Note: the PDK is modified. The flow below ran on IHP SG13G2 with a modified .lib file, in which the cells' delays, pin capacitances and power were randomly rescaled. The results are therefore not those of the original IHP SG13G2. The other PDK files (.lef, .gds, wire RC) are unchanged.

[src/rtl/aclk_pkg.sv]
// Shared definitions for the 4x3 keypad encoder: FSM states, key-map
// positions and small decode helpers.
package aclk_pkg;

    typedef enum logic [1:0] {
        ST_SCAN,
        ST_DEBOUNCE,
        ST_EMIT,
        ST_RELEASE
    } state_t;

    // First column driven after reset; rotation is 001 -> 010 -> 100.
    localparam logic [2:0] COL_FIRST = 3'b001;

    // Non-digit keys on the bottom row.
    localparam logic [1:0] STAR_ROW = 2'd3;
    localparam logic [1:0] STAR_COL = 2'd0;
    localparam logic [1:0] HASH_ROW = 2'd3;
    localparam logic [1:0] HASH_COL = 2'd2;

    // BCD code of a digit key; the only digit on the bottom row is 0.
    function automatic logic [3:0] digit_code(input logic [1:0] row, input logic [1:0] col);
        if (row == 2'd3) begin
            return 4'd0;
        end
        return ({2'b00, row} * 4'd3) + {2'b00, col} + 4'd1;
    endfunction

    // True when exactly one row line is active.
    function automatic logic row_single(input logic [3:0] rows);
        return (rows != 4'b0000) && ((rows & (rows - 4'd1)) == 4'b0000);
    endfunction

    function automatic logic [1:0] row_index(input logic [3:0] rows);
        case (rows)
            4'b0010: return 2'd1;
            4'b0100: return 2'd2;
            4'b1000: return 2'd3;
            default: return 2'd0;
        endcase
    endfunction

    function automatic logic [3:0] row_onehot(input logic [1:0] row);
        return 4'b0001 << row;
    endfunction

    function automatic logic [1:0] col_index(input logic [2:0] cols);
        case (cols)
            3'b010:  return 2'd1;
            3'b100:  return 2'd2;
            default: return 2'd0;
        endcase
    endfunction

endpackage

[src/rtl/aclk_sync2.sv]
// Two-flop synchronizer bringing the asynchronous keypad rows into the
// clock domain.
module aclk_sync2 #(
    parameter int WIDTH = 4
) (
    input  logic             clock,
    input  logic             reset,
    input  logic [WIDTH-1:0] d,
    output logic [WIDTH-1:0] q
);

    logic [WIDTH-1:0] meta;

    // Shift raw inputs through two flops before anything consumes them.
    // NOTE: non-blocking assignments keep the two stages as distinct flops;
    // blocking here would collapse them into a single stage.
    always_ff @(posedge clock or negedge reset) begin
        if (!reset) begin
            meta <= '0;
            q    <= '0;
        end else begin
            meta <= d;
            q    <= meta;
        end
    end

endmodule

[src/rtl/aclk_keypad_enc.sv]
// 4x3 keypad scanner and encoder: rotates the column drive, debounces a
// single-key press, emits one pulse per press (shift with BCD key for
// digits, star or hash otherwise) and waits for a debounced release.
module aclk_keypad_enc
    import aclk_pkg::*;
#(
    parameter int SCAN_DIV = 4,
    parameter int DEBOUNCE = 3
) (
    input  logic       clock,
    input  logic       reset,
    input  logic [3:0] row_in,
    output logic [2:0] scan_col,
    output logic [3:0] key,
    output logic       shift,
    output logic       star,
    output logic       hash
);

    localparam int DIV_W = (SCAN_DIV > 1) ? $clog2(SCAN_DIV) : 1;
    localparam int CNT_W = (DEBOUNCE > 1) ? $clog2(DEBOUNCE) : 1;
    localparam logic [DIV_W-1:0] DIV_LAST = DIV_W'(SCAN_DIV - 1);
    // The count holds at most DEBOUNCE-1; the final matching sample
    // triggers the transition instead of being stored, so it never wraps.
    localparam logic [CNT_W-1:0] CNT_LAST = CNT_W'(DEBOUNCE - 1);

    state_t           state;
    logic [3:0]       rs;
    logic [DIV_W-1:0] div_cnt;
    logic [CNT_W-1:0] cnt;
    logic [1:0]       lat_row;
    logic [1:0]       lat_col;
    logic             sample;
    logic             go_emit;
    logic [1:0]       hit_row;
    logic [1:0]       hit_col;
    logic [2:0]       next_col;

    aclk_sync2 #(.WIDTH(4)) u_sync (
        .clock (clock),
        .reset (reset),
        .d     (row_in),
        .q     (rs)
    );

    assign sample   = (div_cnt == DIV_LAST);
    assign next_col = {scan_col[1:0], scan_col[2]};

    // Free-running dwell timer; a sample is taken on its last count.
    always_ff @(posedge clock or negedge reset) begin
        if (!reset) begin
            div_cnt <= '0;
        end else if (sample) begin
            div_cnt <= '0;
        end else begin
            div_cnt <= div_cnt + 1'b1;
        end
    end

    // Decide whether this sample completes a press, and which key it is.
    // NOTE: every output gets a default first so no path infers a latch.
    always_comb begin
        go_emit = 1'b0;
        hit_row = lat_row;
        hit_col = lat_col;
        if (state == ST_SCAN) begin
            hit_row = row_index(rs);
            hit_col = col_index(scan_col);
        end
        if (sample) begin
            if (state == ST_SCAN) begin
                go_emit = row_single(rs) && (DEBOUNCE <= 1);
            end else if (state == ST_DEBOUNCE) begin
                go_emit = (rs == row_onehot(lat_row)) && (cnt == CNT_LAST);
            end
        end
    end

    // Scan / debounce / emit / release sequencing with registered outputs.
    always_ff @(posedge clock or negedge reset) begin
        if (!reset) begin
            state    <= ST_SCAN;
            scan_col <= COL_FIRST;
            cnt      <= '0;
            lat_row  <= '0;
            lat_col  <= '0;
            key      <= '0;
            shift    <= 1'b0;
            star     <= 1'b0;
            hash     <= 1'b0;
        end else begin
            shift <= 1'b0;
            star  <= 1'b0;
            hash  <= 1'b0;
            case (state)
                ST_SCAN: begin
                    if (sample) begin
                        if (row_single(rs)) begin
                            lat_row <= row_index(rs);
                            lat_col <= col_index(scan_col);
                            cnt     <= CNT_W'(1);
                            state   <= go_emit ? ST_EMIT : ST_DEBOUNCE;
                        end else begin
                            scan_col <= next_col;
                        end
                    end
                end
                ST_DEBOUNCE: begin
                    if (sample) begin
                        if (rs == row_onehot(lat_row)) begin
                            if (go_emit) begin
                                state <= ST_EMIT;
                            end else begin
                                cnt <= cnt + 1'b1;
                            end
                        end else begin
                            state    <= ST_SCAN;
                            scan_col <= next_col;
                        end
                    end
                end
                ST_EMIT: begin
                    cnt   <= '0;
                    state <= ST_RELEASE;
                end
                ST_RELEASE: begin
                    if (sample) begin
                        if (rs != 4'b0000) begin
                            cnt <= '0;
                        end else if (cnt == CNT_LAST) begin
                            cnt      <= '0;
                            state    <= ST_SCAN;
                            scan_col <= next_col;
                        end else begin
                            cnt <= cnt + 1'b1;
                        end
                    end
                end
                default: begin
                    state <= ST_SCAN;
                end
            endcase

            // Pulses are set on entry so they are high exactly during EMIT.
            if (go_emit) begin
                if (hit_row == STAR_ROW && hit_col == STAR_COL) begin
                    star <= 1'b1;
                end else if (hit_row == HASH_ROW && hit_col == HASH_COL) begin
                    hash <= 1'b1;
                end else begin
                    shift <= 1'b1;
                    key   <= digit_code(hit_row, hit_col);
                end
            end
        end
    end

endmodule

[config.mk]
export PLATFORM = ihp-sg13g2
export DESIGN_NAME = aclk_keypad_enc
export DESIGN_NICKNAME = d
export VERILOG_FILES = /design/src/rtl/aclk_pkg.sv /design/src/rtl/aclk_sync2.sv /design/src/rtl/aclk_keypad_enc.sv
export SDC_FILE = /design/constraint.sdc
export NUM_CORES = 1
export LEC_CHECK = 0
export BUFFER_PORTS_ARGS = -buffer_cell sg13g2_buf_2
export CELL_PAD_IN_SITES_DETAIL_PLACEMENT = 0
export CELL_PAD_IN_SITES_GLOBAL_PLACEMENT = 2
export CORE_ASPECT_RATIO = 0.9
export CORE_MARGIN = 35
export CORE_UTILIZATION = 42
export DETAILED_ROUTE_END_ITERATION = 16
export LIB_FILES = /design/modified/sg13g2_stdcell_typ_1p20V_25C.lib
export PLACE_DENSITY_LB_ADDON = 0.2
export SLEW_MARGIN = 5
export SYNTH_ARGS = -nofsm -noshare
export SYNTH_HDL_FRONTEND = slang
export SYNTH_SLANG_ARGS = --single-unit
[constraint.sdc]
create_clock -name clock -period 2.87 [get_ports clock]
set_input_delay 0.4305 -clock clock [delete_from_list [all_inputs] [get_ports clock]]
set_output_delay 0.4305 -clock clock [all_outputs]
set_load 0.005 [all_outputs]
[ihp-sg13g2_excerpts/config.mk]
# From ihp-sg13g2/config.mk (excerpt)
# The design's config.mk overrides what is set with ?=.
export DONT_USE_CELLS += \
sg13g2_lgcp_1 \
sg13g2_sighold \
sg13g2_slgcp_1 \
sg13g2_dfrbp_2
export IO_PLACER_V ?= Metal2
export IO_PLACER_H ?= Metal3
export MIN_ROUTING_LAYER    ?= Metal2
export MAX_ROUTING_LAYER    ?= Metal5
[ihp-sg13g2_excerpts/tech.lef]
# From ihp-sg13g2/lef/sg13g2_tech.lef (excerpt)
LAYER Metal2
  TYPE ROUTING ;
  DIRECTION VERTICAL ;
  PITCH 0.48 ;
  WIDTH 0.20 ;
END Metal2
LAYER Metal3
  TYPE ROUTING ;
  DIRECTION HORIZONTAL ;
  PITCH 0.42 ;
  WIDTH 0.20 ;
END Metal3
LAYER Metal4
  TYPE ROUTING ;
  DIRECTION VERTICAL ;
  PITCH 0.48 ;
  WIDTH 0.20 ;
END Metal4
LAYER Metal5
  TYPE ROUTING ;
  DIRECTION HORIZONTAL ;
  PITCH 0.42 ;
  WIDTH 0.20 ;
END Metal5
# From ihp-sg13g2/lef/sg13g2_stdcell.lef (excerpt)
SITE CoreSite
  CLASS CORE ;
  SIZE 0.48 BY 3.78 ;
END CoreSite
[ihp-sg13g2_excerpts/setRC.tcl]
# From ihp-sg13g2/setRC.tcl (excerpt)
# Resistance in kohm and capacitance in pF, per um of wire. Final timing uses extracted values instead.
set_layer_rc -layer Metal2 -resistance 2.53519E-03 -capacitance 1.69121E-04
set_layer_rc -layer Metal3 -resistance 1.54329E-03 -capacitance 1.82832E-04
set_layer_rc -layer Metal4 -resistance 6.31424E-04 -capacitance 1.66454E-04
set_layer_rc -layer Metal5 -resistance 6.84051E-04 -capacitance 8.57431E-05
set_wire_rc -signal -resistance 2.07259E-03 -capacitance 1.73072E-04
set_wire_rc -clock -resistance 2.48603E-03 -capacitance 1.44812E-04
[ihp-sg13g2_excerpts/modified/cells.lib]
/* modified .lib: these are not the original PDK's values */
/* An excerpt, not the whole library; the values are the modified ones that the flow read. It holds,
   for a selection of cell families, the type with the most total area after synthesis. It also
   covers part of the worst setup path after synthesis. Delay tables are given for some arcs of that
   path, cut to the rows and columns near its slews and loads. Where several tables fit an arc's
   edges, the slowest sets its delay; tables that set no delay on this path are left out. Further
   tables are examples, with their first few index points only. Other cells, attributes and tables
   are omitted. */
/* /design/modified/sg13g2_stdcell_typ_1p20V_25C.lib (modified) */
library (sg13g2_stdcell_typ_1p20V_25C) {
  delay_model : table_lookup;
  capacitive_load_unit (1,pf);
  leakage_power_unit : "1pW";
  time_unit : "1ns";
  voltage_unit : "1V";
  nom_voltage : 1.2;
  power_lut_template (POWER_7x7ds1) {
    variable_1 : input_transition_time;
    variable_2 : total_output_net_capacitance;
  }
  lu_table_template (TIMING_DELAY_7x7ds1) {
    variable_1 : input_net_transition;
    variable_2 : total_output_net_capacitance;
  }
  power_lut_template (passive_POWER_7x1ds1) {
    variable_1 : input_transition_time;
  }
  cell (sg13g2_a21oi_1) {
    area : 9.072;
    cell_leakage_power : 151.11;
    pin (Y) {
      direction : "output";
      function : "!((A1*A2)+B1)";
    }
    pin (A1) {
      direction : "input";
      capacitance : 0.00355643;
    }
    pin (A2) {
      direction : "input";
      capacitance : 0.0035984;
    }
    pin (B1) {
      direction : "input";
      capacitance : 0.00339638;
    }
  }
  cell (sg13g2_a221oi_1) {
    area : 14.5152;
    pin (Y) {
      direction : "output";
      function : "!((A1*A2)+(B1*B2)+C1)";
      timing () {
        related_pin : "C1";
        timing_sense : negative_unate;
        timing_type : combinational;
        when : "(!A1 * !A2 * B1 * !B2)";
        cell_fall (TIMING_DELAY_7x7ds1) {
          index_1 ("0.0186, 0.0966");
          index_2 ("0.001, 0.0234");
          values ( \
            "0.0264244, 0.0804921", \
            "0.0527585, 0.129404" \
          );
        }
      }
    }
    pin (A1) {
      direction : "input";
      capacitance : 0.00350053;
    }
    pin (A2) {
      direction : "input";
      capacitance : 0.00354291;
    }
    pin (B1) {
      direction : "input";
      capacitance : 0.00345095;
    }
    pin (B2) {
      direction : "input";
      capacitance : 0.0035643;
    }
    pin (C1) {
      direction : "input";
      capacitance : 0.00336996;
    }
  }
  cell (sg13g2_and2_1) {
    area : 9.072;
    cell_leakage_power : 238.065;
    pin (X) {
      direction : "output";
      function : "(A*B)";
    }
    pin (A) {
      direction : "input";
      capacitance : 0.00343246;
    }
    pin (B) {
      direction : "input";
      capacitance : 0.00342376;
    }
  }
  cell (sg13g2_and4_1) {
    area : 14.5152;
    pin (X) {
      direction : "output";
      function : "(A*B*C*D)";
      timing () {
        related_pin : "C";
        timing_sense : positive_unate;
        timing_type : combinational;
        cell_rise (TIMING_DELAY_7x7ds1) {
          index_1 ("0.0186, 0.0966");
          index_2 ("0.001, 0.0234");
          values ( \
            "0.17638, 0.28456", \
            "0.21318, 0.321736" \
          );
        }
      }
    }
    pin (A) {
      direction : "input";
      capacitance : 0.00319919;
    }
    pin (B) {
      direction : "input";
      capacitance : 0.00336932;
    }
    pin (C) {
      direction : "input";
      capacitance : 0.00336311;
    }
    pin (D) {
      direction : "input";
      capacitance : 0.00337385;
    }
  }
  cell (sg13g2_buf_4) {
    area : 14.5152;
    cell_leakage_power : 691.576;
    pin (X) {
      direction : "output";
      function : "A";
      timing () {
        related_pin : "A";
        timing_sense : positive_unate;
        timing_type : combinational;
        cell_fall (TIMING_DELAY_7x7ds1) {
          index_1 ("0.0186, 0.0966");
          index_2 ("0.001, 0.0936, 0.156");
          values ( \
            "0.0824269, 0.167173, 0.213918", \
            "0.131796, 0.217873, 0.264825" \
          );
        }
      }
    }
    pin (A) {
      direction : "input";
      capacitance : 0.00481279;
    }
  }
  cell (sg13g2_dfrbpq_1) {
    area : 48.9888;
    cell_leakage_power : 939.349;
    pin (Q) {
      direction : "output";
      function : "IQ";
      timing () {
        related_pin : "CLK";
        timing_sense : non_unate;
        timing_type : rising_edge;
        cell_fall (TIMING_DELAY_7x7ds1) {
          index_1 ("0.0186, 0.0966");
          index_2 ("0.001, 0.0234, 0.039");
          values ( \
            "0.165085, 0.223756, 0.260792", \
            "0.205327, 0.264133, 0.301315" \
          );
        }
      }
    }
    pin (CLK) {
      direction : "input";
      capacitance : 0.0034621;
      internal_power () {
        rise_power (passive_POWER_7x1ds1) {
          index_1 ("0.0186, 0.0966, 0.174");
          values ( \
            "0.0153551, 0.0148181, 0.0148548" \
          );
        }
      }
    }
    pin (D) {
      direction : "input";
      capacitance : 0.00177452;
    }
    pin (RESET_B) {
      direction : "input";
      capacitance : 0.00635832;
    }
    ff (IQ,IQN) {
      clear : "RESET_B'";
      clocked_on : "CLK";
      next_state : "D";
    }
  }
  cell (sg13g2_inv_1) {
    area : 5.4432;
    cell_leakage_power : 74.9738;
    pin (Y) {
      direction : "output";
      function : "!(A)";
      timing () {
        related_pin : "A";
        timing_sense : negative_unate;
        timing_type : combinational;
        cell_rise (TIMING_DELAY_7x7ds1) {
          index_1 ("0.0186, 0.0966");
          index_2 ("0.001, 0.0234, 0.039");
          values ( \
            "0.0168631, 0.0696155, 0.105072", \
            "0.0326634, 0.104451, 0.14132" \
          );
        }
      }
    }
    pin (A) {
      direction : "input";
      capacitance : 0.00266673;
    }
  }
  cell (sg13g2_mux2_1) {
    area : 18.144;
    cell_leakage_power : 285.753;
    pin (X) {
      direction : "output";
      function : "(!S*A0)+(S*A1)";
      timing () {
        related_pin : "A0";
        timing_sense : positive_unate;
        timing_type : combinational;
        cell_rise (TIMING_DELAY_7x7ds1) {
          index_1 ("0.0186, 0.0966");
          index_2 ("0.001, 0.0234");
          values ( \
            "0.0855388, 0.162", \
            "0.12399, 0.200812" \
          );
        }
      }
      internal_power () {
        related_pin : "S";
        rise_power (POWER_7x7ds1) {
          index_1 ("0.0186, 0.0966");
          index_2 ("0.001, 0.0234, 0.039");
          values ( \
            "0.0100752, 0.0104977, 0.0105282", \
            "0.00997383, 0.0103749, 0.0104397" \
          );
        }
      }
    }
    pin (A0) {
      direction : "input";
      capacitance : 0.00364252;
    }
    pin (A1) {
      direction : "input";
      capacitance : 0.00377884;
    }
    pin (S) {
      direction : "input";
      capacitance : 0.00661591;
    }
  }
  cell (sg13g2_nand2_1) {
    area : 7.2576;
    cell_leakage_power : 125.931;
    pin (Y) {
      direction : "output";
      function : "!(A*B)";
      timing () {
        related_pin : "A";
        timing_sense : negative_unate;
        timing_type : combinational;
        cell_rise (TIMING_DELAY_7x7ds1) {
          index_1 ("0.0186, 0.0966, 0.174");
          index_2 ("0.001, 0.0234, 0.039");
          values ( \
            "0.0308965, 0.11813, 0.176931", \
            "0.0594396, 0.176138, 0.237036", \
            "0.0736838, 0.222099, 0.29027" \
          );
        }
      }
    }
    pin (A) {
      direction : "input";
      capacitance : 0.00369399;
    }
    pin (B) {
      direction : "input";
      capacitance : 0.00381199;
    }
  }
  cell (sg13g2_nor3_1) {
    area : 9.072;
    cell_leakage_power : 145.479;
    pin (Y) {
      direction : "output";
      function : "!(A+B+C)";
      timing () {
        related_pin : "A";
        timing_sense : negative_unate;
        timing_type : combinational;
        cell_rise (TIMING_DELAY_7x7ds1) {
          index_1 ("0.0186, 0.0966");
          index_2 ("0.001, 0.0234");
          values ( \
            "0.0706253, 0.253554", \
            "0.0941528, 0.278745" \
          );
        }
      }
    }
    pin (A) {
      direction : "input";
      capacitance : 0.00286043;
    }
    pin (B) {
      direction : "input";
      capacitance : 0.00287115;
    }
    pin (C) {
      direction : "input";
      capacitance : 0.00275382;
    }
  }
  cell (sg13g2_o21ai_1) {
    area : 9.072;
    cell_leakage_power : 198.825;
    pin (Y) {
      direction : "output";
      function : "!((A1+A2)*B1)";
      timing () {
        related_pin : "A1";
        timing_sense : negative_unate;
        timing_type : combinational;
        cell_rise (TIMING_DELAY_7x7ds1) {
          index_1 ("0.0186, 0.0966, 0.174");
          index_2 ("0.0234, 0.039, 0.0648");
          values ( \
            "0.308605, 0.456758, 0.701065", \
            "0.353324, 0.501867, 0.746519", \
            "0.391596, 0.540683, 0.785624" \
          );
        }
      }
      internal_power () {
        related_pin : "B1";
        rise_power (POWER_7x7ds1) {
          index_1 ("0.0186, 0.0966, 0.174");
          index_2 ("0.001, 0.0234");
          values ( \
            "0.00195054, 0.00254204", \
            "0.0017739, 0.00227019", \
            "0.00194467, 0.00210359" \
          );
        }
      }
    }
    pin (A1) {
      direction : "input";
      capacitance : 0.0043493;
    }
    pin (A2) {
      direction : "input";
      capacitance : 0.00430937;
    }
    pin (B1) {
      direction : "input";
      capacitance : 0.00414042;
    }
  }
  cell (sg13g2_or2_1) {
    area : 9.072;
    pin (X) {
      direction : "output";
      function : "(A+B)";
      timing () {
        related_pin : "B";
        timing_sense : positive_unate;
        timing_type : combinational;
        cell_fall (TIMING_DELAY_7x7ds1) {
          index_1 ("0.0186, 0.0966, 0.174");
          index_2 ("0.001, 0.0234");
          values ( \
            "0.0868765, 0.152303", \
            "0.119157, 0.185457", \
            "0.142051, 0.209882" \
          );
        }
      }
    }
    pin (A) {
      direction : "input";
      capacitance : 0.00264156;
    }
    pin (B) {
      direction : "input";
      capacitance : 0.00245792;
    }
  }
  cell (sg13g2_or3_1) {
    area : 12.7008;
    cell_leakage_power : 181.665;
    pin (X) {
      direction : "output";
      function : "(A+B+C)";
    }
    pin (A) {
      direction : "input";
      capacitance : 0.00277583;
    }
    pin (B) {
      direction : "input";
      capacitance : 0.00270456;
    }
    pin (C) {
      direction : "input";
      capacitance : 0.0025713;
    }
  }
  cell (sg13g2_xor2_1) {
    area : 14.5152;
    cell_leakage_power : 378.875;
    pin (X) {
      direction : "output";
      function : "(A^B)";
      timing () {
        related_pin : "A";
        timing_sense : non_unate;
        timing_type : combinational;
        cell_rise (TIMING_DELAY_7x7ds1) {
          index_1 ("0.0186, 0.0966");
          index_2 ("0.001, 0.0234");
          values ( \
            "0.0745823, 0.242147", \
            "0.110921, 0.284184" \
          );
        }
      }
    }
    pin (A) {
      direction : "input";
      capacitance : 0.0053431;
    }
    pin (B) {
      direction : "input";
      capacitance : 0.00477612;
    }
  }
}
# results with the modified .lib
Cells and area after synthesis, for the excerpt's cell types
- cells by type (cell type ; count ; area (µm²)):
    dfrbpq_1 ; 28 ; 1371.7
    mux2_1 ; 10 ; 181.4
    o21ai_1 ; 18 ; 163.3
    nor3_1 ; 13 ; 117.9
    nand2_1 ; 14 ; 101.6
    a21oi_1 ; 9 ; 81.6
    xor2_1 ; 5 ; 72.6
    inv_1 ; 13 ; 70.8
    and2_1 ; 5 ; 45.4
    or3_1 ; 3 ; 38.1
    or2_1 ; 4 ; 36.3
    a221oi_1 ; 2 ; 29.0
    and4_1 ; 2 ; 29.0
    buf_4 ; 2 ; 29.0
    types not in the excerpt (11) ; 45 ; 444.3
    all cells ; 173 ; 2812.1

Slew, load and delay along the worst setup path after synthesis
OpenSTA, ideal clock, no wires.
- path type: register -> register
- clock arrival at the launching flip-flop: 0.0000 ns
- arc by arc (cell type ; pins ; edges ; input transition (ns) ; fanout ; output load (pF) ; cell delay (ns)):
    dfrbpq_1 ; CLK -> Q ; rise -> fall ; 0.0000 ; 10 ; 0.0326 ; 0.2359
    or2_1 ; B -> X ; fall -> fall ; 0.1134 ; 1 ; 0.0046 ; 0.1349
    buf_4 ; A -> X ; fall -> fall ; 0.0350 ; 7 ; 0.0242 ; 0.1141
    o21ai_1 ; A1 -> Y ; fall -> rise ; 0.0445 ; 8 ; 0.0256 ; 0.3440
    or2_1 ; A -> X ; rise -> rise ; 0.3933 ; 2 ; 0.0077 ; 0.1847
    and4_1 ; C -> X ; rise -> rise ; 0.0527 ; 1 ; 0.0035 ; 0.2044
    a221oi_1 ; C1 -> Y ; rise -> fall ; 0.0588 ; 1 ; 0.0041 ; 0.0490
    o21ai_1 ; A2 -> Y ; fall -> rise ; 0.1457 ; 1 ; 0.0018 ; 0.1475
- arrival: 1.4145 ns
- data required time: 2.7172 ns
- slack: 1.3027 ns

# results with the modified .lib
==> impl_metrics.toml <==
[clock_network]
cts_tree = "built"
cts_buffer_depth = 2
cts_buffers = 5
postCtsSetupBuffers = 0
cts.clk_slew.worst_paths_ns = 0.08
clock-root-buffer = "buf_4"
holdBufCountCts = 0
post_cts_resized = 0
clk_latency_ns = 0.29
cts_sinks = 28
htreeDepth = 2

[timing]
maxSlewHeadroom_pct = 80.5
drv_fanout = 0
fin_skew_ns = 0.00827
hold_viol = 0
rsz0062_at_grt = "no"
final_max_slew_viol_count = 0
fin_setup_tns_ns = 0
fin_ws_ns = 0.876
fmax_ghz = 0.502
fin_crit_ns = 1.99
setup_viol = 0
worst_pin_slew_ns = 0.489
finalCritPeriodShare_pct = 69.5

[finish]
postLayoutCoreUtil_pct = 49.0
drive_above_1_share_pct = 10.7
n_antenna_cell = 0
area_growth_pct = 7.61
fill_cells = 380
nNetsFinal = 204

[logic_synthesis]
netlist_top_cells_count = "28 x dfrbpq_1, 18 x o21ai_1, 14 x nand2_1"
synth.most_common_cell = "dfrbpq_1"
ys_seq_area_share_pct = 48.8
yosysTopAreaCell = "dfrbpq_1"
syn-num-nets = 179
yosysTopAreaCellShare_pct = 48.8
synth_area_leaders = "dfrbpq_1 49%, mux2_1 6.5%, o21ai_1 5.8%, nor3_1 4.2%, nand2_1 3.6%"
syn_area_per_cell_um2 = 16.3
ys_ff_latch = 28
ys.flop_type = "dfrbpq_1"
yosysUniqueCellTypes = 25
synth_cells = 173
netlist_area_mm2 = 0.00281
ys_warn_count = 1

[floorplan]
die_area_mm2 = 0.0231
rows = 19
num_io_pins = 16
core-area_mm2 = 0.00617
die_width_um = 156
start_util_pct = 45.6
die_h_um = 148
taps = 0

[pwr]
p_comb_share_pct = 21.1
clkPwrFrac_pct = 12.7
power_density_mw_per_mm2 = 438
seq_power_share_pct = 66.2
p_leak_nw = 354
ir_drop_v = 0.00545
switching_share_pct = 22.2
netSwitchingPower_uw = 294
p_int_mw = 1.03

[grt]
first_global_vias = 1336
antenna_found_initial = 0
grt_usage_pct = 2.90
grt_max_degree = 9
grt_pass1_wl_mm = 7.78
grt.overflow.total = 0

[status]
status = "finished clean"

[detailed_routing]
routed_wl_mm = 4.78
ant_nets = 0
drt_iter0_drc = 82
vias_per_cell = 6.39
dr.pass1.iters = 4
wl_per_cell_um = 24.4
via_count = 1253
drc = 0

[setup_path]
worstPathMaxFanout = 8
cp_data_required_time_ns = 3.01
rr_startpoint = "state[0]$_DFFE_PN0P_"
r2r_cells = 7
worstSetupEndpointType = "flip-flop"
criticalPathCategory = "flip-flop to flip-flop"
start_kind = "flip-flop"
startpoint = "state[0]$_DFFE_PN0P_"
arrival_ns = 2.13

[place]
place_hpwl_mm = 3.68
pre_cts_slack_ns = 0.928
gp_congestion = 0.495
io_buffers = 15

[worst_hold_path]
hold_path_class = "flip-flop to flip-flop"
hold_start = "u_sync.meta[2]$_DFF_PN0_"
worstHoldPathCells = 0

[run]
maxCapViolations = 0
==> final cells by class <==
cell class / count / area (um^2) / area share (%)
Clock buffer: 5 / 72.6 / 2.40
Inverter: 13 / 70.8 / 2.34
Multi-Input combinational cell: 126 / 1310 / 43.3
Sequential cell: 28 / 1370 / 45.3
Timing Repair Buffer: 24 / 201 / 6.65
==> cell families after synthesis <==
logic type / count (synthesis) / share of synthesized area, %
multiplexers: 10 / 6.45
AND/OR/NAND/NOR: 69 / 22.4
AO/OA/AOI/OAI: 42 / 15.2
XOR/XNOR: 5 / 2.58
buffers and inverters: 19 / 4.65
flip-flops: 28 / 48.8
==> critical path, cell delays in order, from the launching register on <==
cell and delay (ns):
dfrbpq_1 0.27, buf_1 0.24, or2_1 0.23, o21ai_1 0.46, or2_1 0.21, and4_1 0.22, a221oi_1 0.06, o21ai_1 0.17
==> registers in the layout (all words and copies together), names as in the netlist <==
register / count
state: 2
key: 4
div_cnt: 2
shift: 1
hash: 1
u_sync.meta: 4
lat_col: 2
star: 1
u_sync.q: 4
scan_col: 3
cnt: 2
lat_row: 2
==> through the flow <==
stage	power [mW]	cells	hold slack (ns)	area [um^2]
finish	1.33	196	0.222	3030
global route	1.37	196	0.229	3030
CTS	1.33	196	0.225	3030
detailed placement	1.17	191	0.205	2950
global placement	1.17	191	0.201	2950
floorplan	1.10	173	0.198	2810
==> metal layers <==
| metal | vias up | GRT usage (%) | wire length [um] |
|---|---|---|---|
| Metal2 | 577 | 6.03 | 2310 |
| Metal4 | 0 | 0 | 42 |
| Metal1 | 671 | - | - |
| Metal5 | - | 0 | 0 |
| Metal3 | 5 | 5.60 | 2430 |
==> placed cells by master, fill, tap and decap left out <==
cell	count
nand4_1	2
a22oi_1	7
buf_4	5
nor3_1	13
and2_1	5
nor2_1	10
and4_1	2
buf_1	9
a21oi_1	9
dfrbpq_1	28
buf_2	15
or3_1	3
inv_1	13
or4_2	1
o21ai_1	18
mux2_1	10
nand2b_1	3
nor2b_1	7
a221oi_1	2
nor4_1	2
nand2_1	14
or2_1	4
xor2_1	5
a21o_1	6
nand3b_1	3
==> power by group through the flow <==
stage	Sequential (mW)	Combinational [mW]	Clock [mW]
3_5_place_dp	0.892	0.277	0
5_1_grt	0.883	0.311	0.181
4_1_cts	0.877	0.279	0.170
2_1_floorplan	0.880	0.222	0
6_report	0.877	0.280	0.168
3_3_place_gp	0.888	0.279	0
==> path summary, 6_finish.rpt <==
check                                           endpoint  slack [ns]
worst max-delay path                  key[1]$_DFFE_PN0P_        0.88
worst min-delay path               u_sync.q[2]$_DFF_PN0_        0.22
worst max register to register        key[1]$_DFFE_PN0P_        0.88
worst min register to register     u_sync.q[2]$_DFF_PN0_        0.22
max in group asynchronous          u_sync.q[0]$_DFF_PN0_        1.91
min in group asynchronous       u_sync.meta[0]$_DFF_PN0_        0.48
(Power assumes the default switching activity.)
